## config.mk

```make
export PLATFORM = ihp-sg13g2
export DESIGN_NAME = mem_pipe
export DESIGN_NICKNAME = d
export VERILOG_FILES = /design/src/rtl/mem_pkg.sv /design/src/rtl/mem_array.sv /design/src/rtl/mem_pipe.sv
export SDC_FILE = /design/constraint.sdc
export NUM_CORES = 1
export LEC_CHECK = 0
export BUFFER_PORTS_ARGS = -buffer_cell sg13g2_buf_2
export CAP_MARGIN = 30
export CORE_AREA = 25 25 290 293
export CTS_CLUSTER_SIZE = 6
export DETAILED_ROUTE_END_ITERATION = 8
export DIE_AREA = 0 0 315 318
export GPL_TIMING_DRIVEN = 0
export PLACE_DENSITY = 0.47
export REMOVE_ABC_BUFFERS = 1
export SLEW_MARGIN = 20
export SYNTH_ARGS = -nofsm -noshare
export SYNTH_HDL_FRONTEND = slang
export SYNTH_SLANG_ARGS = --single-unit
```

## constraint.sdc

```tcl
create_clock -name clk -period 1.7 [get_ports clk]
set_input_delay 0.255 -clock clk [delete_from_list [all_inputs] [get_ports clk]]
set_output_delay 0.255 -clock clk [all_outputs]
set_load 0.03 [all_outputs]
```

## src/rtl/mem_pkg.sv

```systemverilog
// Shared types and default sizing for the mem_pipe block.
package mem_pkg;

  localparam int DATA_W_DEF = 8;
  localparam int ADDR_W_DEF = 5;
  localparam int DEPTH_DEF  = 32;
  localparam int RD_LAT_DEF = 1;

  // Request FSM: IDLE accepts, RD_WAIT burns extra read latency, RESP drives the read result.
  typedef enum logic [1:0] {
    IDLE    = 2'd0,
    RD_WAIT = 2'd1,
    RESP    = 2'd2
  } state_e;

endpackage

```

## src/rtl/mem_array.sv

```systemverilog
// Word storage: one synchronous write port, one asynchronous read port, no reset.
module mem_array
  import mem_pkg::*;
#(
  parameter int DATA_W = DATA_W_DEF,
  parameter int DEPTH  = DEPTH_DEF,
  parameter int AW     = (DEPTH > 1) ? $clog2(DEPTH) : 1
) (
  input  logic              clk,
  input  logic              we,
  input  logic [AW-1:0]     waddr,
  input  logic [DATA_W-1:0] wdata,
  input  logic [AW-1:0]     raddr,
  output logic [DATA_W-1:0] rdata
);

  logic [DATA_W-1:0] mem [DEPTH];

  // Write port; callers only present in-range addresses.
  always_ff @(posedge clk) begin
    if (we) mem[waddr] <= wdata;
  end

  assign rdata = mem[raddr];

endmodule

```

## src/rtl/mem_pipe.sv

```systemverilog
// Single-port memory front end with fixed read latency, range checking and a done pulse.
module mem_pipe
  import mem_pkg::*;
#(
  parameter int DATA_W = DATA_W_DEF,
  parameter int ADDR_W = ADDR_W_DEF,
  parameter int DEPTH  = DEPTH_DEF,
  parameter int RD_LAT = RD_LAT_DEF
) (
  input  logic              clk,
  input  logic              rst_n,
  input  logic              req,
  input  logic              we,
  input  logic [ADDR_W-1:0] addr,
  input  logic [DATA_W-1:0] wdata,
  output logic              ready,
  output logic              done,
  output logic [DATA_W-1:0] rdata,
  output logic              err
);

  localparam int AW = (DEPTH > 1) ? $clog2(DEPTH) : 1;
  localparam int CW = $clog2(RD_LAT + 1);
  localparam logic [CW-1:0] CNT_LAST = CW'(RD_LAT - 1);

  state_e            state_q, state_d;
  logic [CW-1:0]     cnt_q, cnt_d;
  logic [AW-1:0]     addr_q, addr_d;
  logic              oor_q, oor_d;
  logic              done_q, done_d;
  logic              err_q, err_d;
  logic [DATA_W-1:0] rdata_q, rdata_d;

  logic              accept;
  logic              addr_ok;
  logic              mem_we;
  logic [DATA_W-1:0] mem_rd;

  // DEPTH can equal 2**ADDR_W, so compare one bit wider.
  assign addr_ok = ({1'b0, addr} < (ADDR_W + 1)'(DEPTH));
  assign ready   = (state_q == IDLE);
  // A request seen while reset is low must not touch the array.
  assign accept  = req && ready && rst_n;
  assign mem_we  = accept && we && addr_ok;

  mem_array #(
    .DATA_W (DATA_W),
    .DEPTH  (DEPTH),
    .AW     (AW)
  ) u_array (
    .clk   (clk),
    .we    (mem_we),
    .waddr (addr[AW-1:0]),
    .wdata (wdata),
    .raddr (addr_q),
    .rdata (mem_rd)
  );

  // Next-state: writes complete from IDLE, reads walk RD_WAIT (if needed) then RESP.
  always_comb begin
    state_d = state_q;
    cnt_d   = cnt_q;
    addr_d  = addr_q;
    oor_d   = oor_q;
    done_d  = 1'b0;
    err_d   = 1'b0;
    rdata_d = rdata_q;
    case (state_q)
      IDLE: begin
        if (accept) begin
          if (we) begin
            done_d = 1'b1;
            err_d  = !addr_ok;
          end else begin
            addr_d = addr[AW-1:0];
            oor_d  = !addr_ok;
            if (RD_LAT == 1) begin
              state_d = RESP;
            end else begin
              state_d = RD_WAIT;
              cnt_d   = CW'(1);
            end
          end
        end
      end
      RD_WAIT: begin
        // Counter saturates at RD_LAT-1 by construction; no wrap path.
        if (cnt_q == CNT_LAST) state_d = RESP;
        else                   cnt_d   = cnt_q + CW'(1);
      end
      RESP: begin
        state_d = IDLE;
        cnt_d   = '0;
        done_d  = 1'b1;
        err_d   = oor_q;
        rdata_d = oor_q ? '0 : mem_rd;
      end
      default: state_d = IDLE;
    endcase
  end

  // State and response registers; the array itself is never reset.
  always_ff @(posedge clk) begin
    if (!rst_n) begin
      state_q <= IDLE;
      cnt_q   <= '0;
      addr_q  <= '0;
      oor_q   <= 1'b0;
      done_q  <= 1'b0;
      err_q   <= 1'b0;
      rdata_q <= '0;
    end else begin
      state_q <= state_d;
      cnt_q   <= cnt_d;
      addr_q  <= addr_d;
      oor_q   <= oor_d;
      done_q  <= done_d;
      err_q   <= err_d;
      rdata_q <= rdata_d;
    end
  end

  assign done  = done_q;
  assign err   = err_q;
  assign rdata = rdata_q;

endmodule

```

==> impl_results.md, run 1 <==
- Req. time, crit path: 1.89 ns
- Tot GR Track Use: 6.53%
- Clk sinks: 271
- Inst Count DP: 1309
- Startpoint Class: flip-flop
- Status: complete, no violations
- Clock Latency Late Sink: 0.33 ns
- Number of CTS-inserted buffers: 55
- CTS tree: done
- Most frequent cells after synthesis: 271 x dfrbpq_1, 260 x mux2_1, 124 x nand2b_1
- CTS clk-pin slew, worst paths: 0.02 ns
- CORE AREA: 70000 µm²
- Final setup vio count: 0
- Final Wtd Congestion: 0.478
- Finished Layout Cells: 1407
- Max-fanout violation count: 0
- Fin area: 28900 µm²
- Final period util: 94.9%
- FF+latch count, synth: 271
- Clock Tree Buf Depth: 3
- Critical setup path kind: reg2reg
- DRT antenna net count: 0
- Initial detailed-routing violation count: 424
- Vias in the first global route: 8896
- WP data arrival: 1.81 ns
- WL final: 49700 µm
- Crit Path Max Fanout: 8
- Register area share after synthesis: 56.2%
- Area share of the largest cell type after synthesis: 56.2%
- WL/cell: 35.3 µm
- Grt ovf: 0
- # nets final: 1422
- First-pass GRT wire length: 72000 µm
- Setup_tns: 0 ns
- Worst Slack Setup Final: 0.0864 ns
- CP Capture Type: flip-flop
- Ports: 28
- Placed inst area: 25600 µm²
- ANT cells: 0
- Maximum VDD drop: 9.67 mV
- Die ar.: 100000 µm²
- Max Fclk: 0.620 GHz
- IO Port Bufs: 26
- Hold Fails Final Rpt: 0
- Cells after synthesis: 1019
- Placement Setup Slack: -1.26 ns
- Initial Util: 33.7%
- Initial antenna violation count: 0
- Max-cap viol count: 0
- Vias per cell: 5.87
- Avg Inst Size Synth: 23.2 µm²
- Min-Delay Path Class: in2reg
- Root buffer cell: buf_8
- Mapped Area: 23600 µm²
- Area leader, netlist: dfrbpq_1
- Area Growth Syn to Fin: 22.4%
- Pleak: 2750 nW
- Normalized max-slew margin: 84.7%
- DR vias: 8255
- Slew @ Worst Pin: 0.385 ns
- Yosys warns: 1
- Fill count: 4164
- DRC viols: 0
- Footprint of the multi-input gates: 9380 µm²
- Synth Flop Type: dfrbpq_1
- Drt first pass iters: 4
- Tmin final: 1.61 ns
- Register area: 13300 µm²
- Max Slew Vio Count: 0
- Fin Hold WS: 0.103 ns
- Fraction of layout cells with a size suffix above 1: 12.1%
- Synth area leaders: dfrbpq_1 56%, mux2_1 20%, mux4_1 6.6%
- Clk_skew: 0.00970 ns
- Cts hold-fix bufs: 0
- RSZ-0062 raised after global routing: no
- Die W: 315 µm
- P per Cell Area: 589 nW/µm²
- Most numerous cell in the Yosys netlist: dfrbpq_1
- Dpl hpwl: 35000 µm
- H-tree levels: 3
- Cell variety after synth: 28
- Row count: 70
- Tapcell Cnt: 0
- Die height: 318 µm
- Largest net degree at the start of global routing: 9
[placed cells by master (no fill, tap or decap), drive strengths merged]
master and n:
a21oi 14, mux4 41, nor4 5, nand2b 124, mux2 260, nor2b 8
a221oi 2, dfrbpq 271, nor2 5, tiehi 271, nor3 14, tielo 1
buf 233, nand4 7, or4 1, a22oi 1, and2 1, nand2 8
inv 6, or2 1, o21ai 122, and4 1, nand3 10
[where the power goes]
group          switching, mW  total, mW  internal, mW
sequential             0.149       9.43          9.28
clock                   2.13       6.60          4.47
combinational          0.473      0.997         0.523
total                   2.75       17.0          14.3
[cells by family after synthesis]
kind of cell / synth area share, %
AO/OA/AOI/OAI: 5.39
other: 0.0615
multiplexers: 26.6
flip-flops: 56.2
buffers and inverters: 4.56
AND/OR/NAND/NOR: 7.18
[worst paths after layout]
check	from	to	slack, ns	cells after the start
setup reg to reg	addr_q[0]	rdata[0]	0.09	9
setup / recovery	addr_q[0]	rdata[0]	0.09	9
hold / removal	rst_n	rdata[1]	0.10	3
hold reg to reg	u_array.mem[30][6]	u_array.mem[30][6]	0.31	1
[worst max-delay path: stages (launching register included)]
cell and delay (ns):
dfrbpq_1 0.21, buf_8 0.11, buf_8 0.10, buf_8 0.09
buf_4 0.11, buf_4 0.12, o21ai_1 0.08, mux4_1 0.27
mux4_1 0.28, a21oi_1 0.11
[registers in the layout, indices dropped and copies added (netlist names)]
| name | count |
|---|---|
| addr_q | 5 |
| done | 1 |
| rdata | 8 |
| state_q | 1 |
| u_array.mem | 256 |
[through the flow]
stage / power (mW) / utilization, %
finish: 17.0 / 41.3
global route: 17.5 / 41.3
detailed placement: 10.5 / 36.5
global placement: 10.5 / 35.4
floorplan: 10.2 / -
CTS: 17.1 / 41.1
[what timing repair did]
| action | 4_1_cts | 5_1_grt |
|---|---|---|
| resized for setup | 49 | 11 |
| setup buffers | 36 | 3 |
| setup endpoints to repair | 248 | 32 |
| pin swaps | 13 | 2 |
[area by class of cell]
class / count / share of cell area, %
tie: 272 / 6.83
sequential: 271 / 45.9
timing repair buffer: 176 / 6.38
multi-input combinational: 625 / 32.4
inverter: 4 / 0.0753
clock inverter: 2 / 0.0565
clock buffer: 57 / 8.27
[layer usage]
layer   global-route usage, %  wire length (µm)  share of wire [%]
Metal2                   14.8             24800                 50
Metal5                      0                85               0.17
Metal3                   11.5             23900                 48
Metal4                 0.0799               924                1.9
(Power assumes the default switching activity.)
==> inputs of run 2 (changes only) <==
- CORE_AREA: 25 25 290 293 -> 25 25 244 247
- DIE_AREA: 0 0 315 318 -> 0 0 269 272
- PLACE_DENSITY: 0.47 -> 0.65
- clock period: 1.7 -> 1.5 ns (I/O delays scaled with it)
==> run 2 against run 1 <==
Register-to-register slack lost 0.03 ns. Worst hold slack got worse by 0.020 ns. First-iteration DRC count is 3.8% lower. Worst setup slack worse by 0.030 ns. Sequential cell count did not move. Clock power grew 12%. Total power up 13%. Largest cell class unchanged.
==> impl_results.md, run 2 (same netlist as run 1, synthesis figures left out) <==
- Status: complete, no violations (unchanged)
- Crit Path Max Fanout: 7 (was 8)
- Sw Ratio: 15.9% (was 16.1%)
- Setup_tns: 0 ns (unchanged)
- Most frequent cells in the layout: 271 x tiehi, 268 x dfrbpq_1, 260 x mux2_1 (was 271 x tiehi, 270 x dfrbpq_1, 260 x mux2_1)
- CTS tree: done (unchanged)
- Slew @ Worst Pin: 0.363 ns (was 0.385 ns)
- Maximum VDD drop: 13.3 mV (was 9.67 mV)
- Vias in the first global route: 8915 (was 8896)
- # nets final: 1426 (was 1422)
- Drt first pass iters: 4 (unchanged)
- Most common library cell in the layout ignoring fill and taps: tiehi (unchanged)
- Initial antenna violation count: 0 (unchanged)
- Max Slew Vio Count: 0 (unchanged)
- Most flops, register: u_array.mem (unchanged)
- Min-Delay Path Class: in2reg (unchanged)
- Flop pwr share: 55.6% (was 55.4%)
- Cts hold-fix bufs: 0 (unchanged)
- Max-fanout violation count: 0 (unchanged)
- Worst Slack Setup Final: 0.0569 ns (was 0.0864 ns)
- Die height: 272 µm (was 318 µm)
- Number of CTS-inserted buffers: 55 (unchanged)
- P per Cell Area: 661 nW/µm² (was 589 nW/µm²)
- Crit path from: addr_q[0] (unchanged)
- WL final: 44600 µm (was 49700 µm)
- Grt ovf: 0 (unchanged)
- Final Wtd Congestion: 0.480 (was 0.478)
- Max Fclk: 0.693 GHz (was 0.620 GHz)
- Row count: 58 (was 70)
- Tmin final: 1.44 ns (was 1.61 ns)
- R2R cell count: 8 (was 9)
- Clock Tree Buf Depth: 3 (unchanged)
- Crit Reg-Reg Startpoint: addr_q[0] (unchanged)
- Worst hold start: rst_n (unchanged)
- Final period util: 96.2% (was 94.9%)
- DRC viols: 0 (unchanged)
- Initial detailed-routing violation count: 408 (was 424)
- Finished Layout Cells: 1411 (was 1407)
- WP data arrival: 1.64 ns (was 1.81 ns)
- Normalized max-slew margin: 85.5% (was 84.7%)
- Root buffer cell: buf_8 (unchanged)
- Overall Power: 19.3 mW (was 17.0 mW)
- H-tree levels: 3 (unchanged)
- Clk_skew: 0.00673 ns (was 0.00970 ns)
- CP Capture Type: flip-flop (unchanged)
- CTS clk-pin slew, worst paths: 0.02 ns (about the same)
- Largest net degree at the start of global routing: 9 (unchanged)
- Die ar.: 73200 µm² (was 100000 µm²)
- Clk sinks: 271 (unchanged)
- Share of total power in the clock network: 38.5% (was 38.7%)
- Hold Fails Final Rpt: 0 (unchanged)
- Max-cap viol count: 0 (unchanged)
- ANT cells: 0 (unchanged)
- Placement Setup Slack: -1.13 ns (was -1.26 ns)
- DRT antenna net count: 0 (unchanged)
- Max reg flops: 256 (unchanged)
- Inst Count DP: 1315 (was 1309)
- Combinational group share of total power: 5.9% (about the same)
- Dpl hpwl: 31700 µm (was 35000 µm)
- IO Port Bufs: 26 (unchanged)
- Tapcell Cnt: 0 (unchanged)
- First-pass GRT wire length: 66500 µm (was 72000 µm)
- WL/cell: 31.6 µm (was 35.3 µm)
- Final setup vio count: 0 (unchanged)
- Req. time, crit path: 1.70 ns (was 1.89 ns)
- Hold path depth: 3 (unchanged)
- NetSw: 3.06 mW (was 2.75 mW)
- Initial Util: 49.3% (was 33.7%)
- CORE AREA: 47900 µm² (was 70000 µm²)
- Pleak: 1390 nW (was 2750 nW)
- Tot GR Track Use: 8.00% (was 6.53%)
- P_int: 16.2 mW (was 14.3 mW)
- Ports: 28 (unchanged)
- Fin Hold WS: 0.0823 ns (was 0.103 ns)
- Startpoint Class: flip-flop (unchanged)
- Die W: 269 µm (was 315 µm)
- Critical setup path kind: reg2reg (unchanged)
- Clock Latency Late Sink: 0.32 ns (was 0.33 ns)
- Area Growth Syn to Fin: 23.3% (was 22.4%)
- DR vias: 8311 (was 8255)
- Vias per cell: 5.89 (was 5.87)
- Fraction of layout cells with a size suffix above 1: 13.1% (was 12.1%)
## run 2: per-layer routing
metal / up-vias / routed length, µm / GRT usage [%]
Metal5: - / 0 / 0
Metal4: 0 / 726 / 0.172
Metal3: 115 / 19900 / 13.0
Metal2: 3832 / 24100 / 19.6
Metal1: 4364 / - / -
## run 2: worst paths after layout
kind              slack, ns                  to
setup / recovery       0.06            rdata[0]
setup reg to reg       0.06            rdata[0]
hold / removal         0.08            rdata[0]
hold reg to reg        0.31  u_array.mem[14][3]
## run 2: area by class of cell
type                            count  area [µm²]
Multi-Input combinational cell    625        9380
Fill cell                        2270       18800
Clock buffer                       57        2390
Clock inverter                      2        16.3
Inverter                            4        21.8
Timing Repair Buffer              180        2040
Tie cell                          272        1970
Sequential cell                   271       13300
## run 2: worst max-delay path, stage by stage, from the launching register on
cell      delay [ns]
dfrbpq_2        0.21
buf_8           0.10
buf_8           0.10
buf_4           0.11
buf_4           0.10
o21ai_1         0.08
mux4_1          0.26
mux4_1          0.28
a21oi_1         0.08
## run 2: power groups by stage
stage	Sequential [mW]	Combinational [mW]	Clock, mW
4_1_cts	10.7	1.10	7.44
3_3_place_gp	10.8	1.05	0
6_report	10.7	1.13	7.42
3_5_place_dp	10.8	1.08	0
5_1_grt	10.7	1.24	7.76
2_1_floorplan	10.8	0.769	0
## run 2: what timing repair did
item,CTS,global route
resized for setup,60,37
setup buffers,34,5
pin swaps,16,5
endpoints found under the setup margin,257,106
gates cloned,0,0
## run 2: through the flow
stage                     util, %  instance area (µm²)
after floorplan                 -                24500
after CTS                    60.1                28800
after global routing         60.8                29100
after global placement       51.7                24800
final                        60.8                29100
after detailed placement     53.5                25600
==> inputs of run 3 (changes only) <==
- PLACE_DENSITY: 0.65 -> 0.77
==> run 3 against run 2 <==
Worst setup slack got worse by 0.047 ns. First-iteration DRC count increased by 14%. Critical path depth decreased by 1. Sequential power about the same. Final cell count about the same. Critical endpoint is now u_array.mem[8][5]. Fmax down 3.1%. Clock-buffer cell count unchanged. Non-clock buffer count is 1 lower. Clock skew about the same. Clock power fell by 0.5%. Die area unchanged. Total power is 0.22% lower. Largest power group unchanged.
==> impl_results.md, run 3 (same netlist as run 1, synthesis figures left out) <==
- Slowest cell on the critical path: dfrbpq_1 (was mux4_1)
- Worst-path cell chain: nor2b_2 -> nand3_1 -> nor2_2 -> buf_4 -> nand3_1 -> buf_1 -> mux2_1 (was buf_8 -> buf_8 -> buf_4 -> buf_4 -> o21ai_1 -> mux4_1 -> mux4_1 -> a21oi_1)
- Final Wtd Congestion: 0.483 (was 0.480)
- DRC viols: 0 (unchanged)
- Clock Tree Buf Depth: 3 (unchanged)
- Die W: 269 µm (unchanged)
- Drt first pass iters: 4 (unchanged)
- WP data arrival: 1.68 ns (was 1.64 ns)
- CTS tree: done (unchanged)
- Die height: 272 µm (unchanged)
- Initial detailed-routing violation count: 466 (was 408)
- Area Growth Syn to Fin: 22.8% (was 23.3%)
- CP dominant cell by count: nand3_1
- Largest stage delay, worst path: 0.25 ns (was 0.28 ns)
- Vias in the first global route: 8799 (was 8915)
- Critical setup path kind: reg2reg (unchanged)
- CP Capture Type: flip-flop (unchanged)
- Req. time, crit path: 1.69 ns (was 1.70 ns)
- Status: complete, no violations (unchanged)
- Initial antenna violation count: 0 (unchanged)
- Largest net degree at the start of global routing: 9 (unchanged)
- Clock Latency Late Sink: 0.32 ns (about the same)
- CTS clk-pin slew, worst paths: 0.02 ns (about the same)
- Crit Path Max Fanout: 8 (was 7)
- Initial Util: 49.3% (unchanged)
- Ports: 28 (unchanged)
- Normalized max-slew margin: 84.4% (was 85.5%)
- Max-fanout violation count: 0 (unchanged)
- Most flops, register: u_array.mem (unchanged)
- Max Slew Vio Count: 0 (unchanged)
- Slew @ Worst Pin: 0.392 ns (was 0.363 ns)
- Fraction of layout cells with a size suffix above 1: 12.3% (was 13.1%)
- Family with the most delay on the worst path: simple AND/OR/NAND/NOR gates (was multiplexers)
- Clk sinks: 271 (unchanged)
- Final setup vio count: 0 (unchanged)
- P per Cell Area: 662 nW/µm² (was 661 nW/µm²)
- Startpoint Class: flip-flop (unchanged)
- DRT antenna net count: 0 (unchanged)
- Die ar.: 73200 µm² (unchanged)
- Max Fclk: 0.671 GHz (was 0.693 GHz)
- Min-Delay Path Class: in2reg (unchanged)
- WL/cell: 31.5 µm (was 31.6 µm)
- Inst Count DP: 1309 (was 1315)
- # nets final: 1425 (was 1426)
- Tot GR Track Use: 7.75% (was 8.00%)
- Vias per cell: 6.13 (was 5.89)
- Tmin final: 1.49 ns (was 1.44 ns)
- Maximum VDD drop: 6.43 mV (was 13.3 mV)
- H-tree levels: 3 (unchanged)
- Bufs and invs on worst path: 2 (was 4)
- Dpl hpwl: 30600 µm (was 31700 µm)
- Most common library cell in the layout ignoring fill and taps: tiehi (unchanged)
- Overall Power: 19.2 mW (was 19.3 mW)
- Most frequent cells in the layout: 271 x tiehi, 269 x dfrbpq_1, 260 x mux2_1 (was 271 x tiehi, 268 x dfrbpq_1, 260 x mux2_1)
- Grt ovf: 0 (unchanged)
- Row count: 58 (unchanged)
- CORE AREA: 47900 µm² (unchanged)
- Max reg flops: 256 (unchanged)
- ANT cells: 0 (unchanged)
- First-pass GRT wire length: 65200 µm (was 66500 µm)
- Number of CTS-inserted buffers: 55 (unchanged)
- IO Port Bufs: 26 (unchanged)
- Hold Fails Final Rpt: 0 (unchanged)
- DR vias: 8644 (was 8311)
- Root buffer cell: buf_8 (unchanged)
- Max-cap viol count: 0 (unchanged)
- Pleak: 1410 nW (was 1390 nW)
- Clk_skew: 0.00702 ns (was 0.00673 ns)
- Final period util: 99.3% (was 96.2%)
- Tapcell Cnt: 0 (unchanged)
- Finished Layout Cells: 1410 (was 1411)
- WL final: 44300 µm (was 44600 µm)
[run 3: changes by cell type in the layout (fill, tap and decap cells not counted)]
cell	previous run	this run
buf_8	36	31
buf_4	28	25
dfrbpq_1	268	269
dfrbpq_2	3	2
buf_1	75	84
buf_2	50	48
[run 3: timing repair]
item	CTS	global route
pin swaps	17	5
setup buffers	35	10
endpoints found under the setup margin	256	160
resized for setup	27	49
hold buffers	0	0
hold endpoints to repair	0	0
[run 3: worst paths after layout]
kind                       endpoint  slack [ns]  cells after the start         startpoint
setup / recovery  u_array.mem[8][5]        0.01                      7         state_q[1]
hold / removal            addr_q[2]        0.14                      3            addr[2]
setup reg to reg  u_array.mem[8][5]        0.01                      7         state_q[1]
hold reg to reg   u_array.mem[5][5]        0.31                      1  u_array.mem[5][5]
[run 3: final cells by class]
type,instances,area [µm²]
clock buffer,57,2390
inverter,4,21.8
fill,2191,18900
tie,272,1970
clock inverter,2,16.3
multi-input combinational,625,9380
sequential,271,13300
timing repair buffer,179,1930
[run 3: tightest hold or removal path: cells and delay by family]
kind	cells	cell delay [ns]
AOI/OAI and AO/OA	1	0.05
and+or+nand+nor	1	0.05
buffers and inverters	1	0.09
[run 3: metal layers]
layer,GRT usage [%],vias up,routed length [µm]
Metal1,-,4378,-
Metal2,19.4,4005,23300
Metal3,11.9,257,18900
Metal4,0.635,4,2160
Metal5,0,-,5
[run 3: power breakdown]
group          total, mW  switching (mW)  internal, mW
combinational       1.12           0.525         0.597
sequential          10.7           0.182          10.5
clock               7.38            2.32          5.06
[run 3: per-stage QoR]
stage	hold WS, ns	util, %	area, µm²	setup slack, ns	TNS (ns)
after floorplan	0.297	-	24500	-1.81	-61.16
after global placement	0.306	51.7	24800	-3.01	-219.41
after detailed placement	0.307	53.4	25600	-0.994	-135.82
after CTS	0.0891	59.9	28700	-0.525	-17.14
after global routing	0.114	60.5	29000	-0.0886	-1.76
final	0.145	60.5	29000	0.00997	0
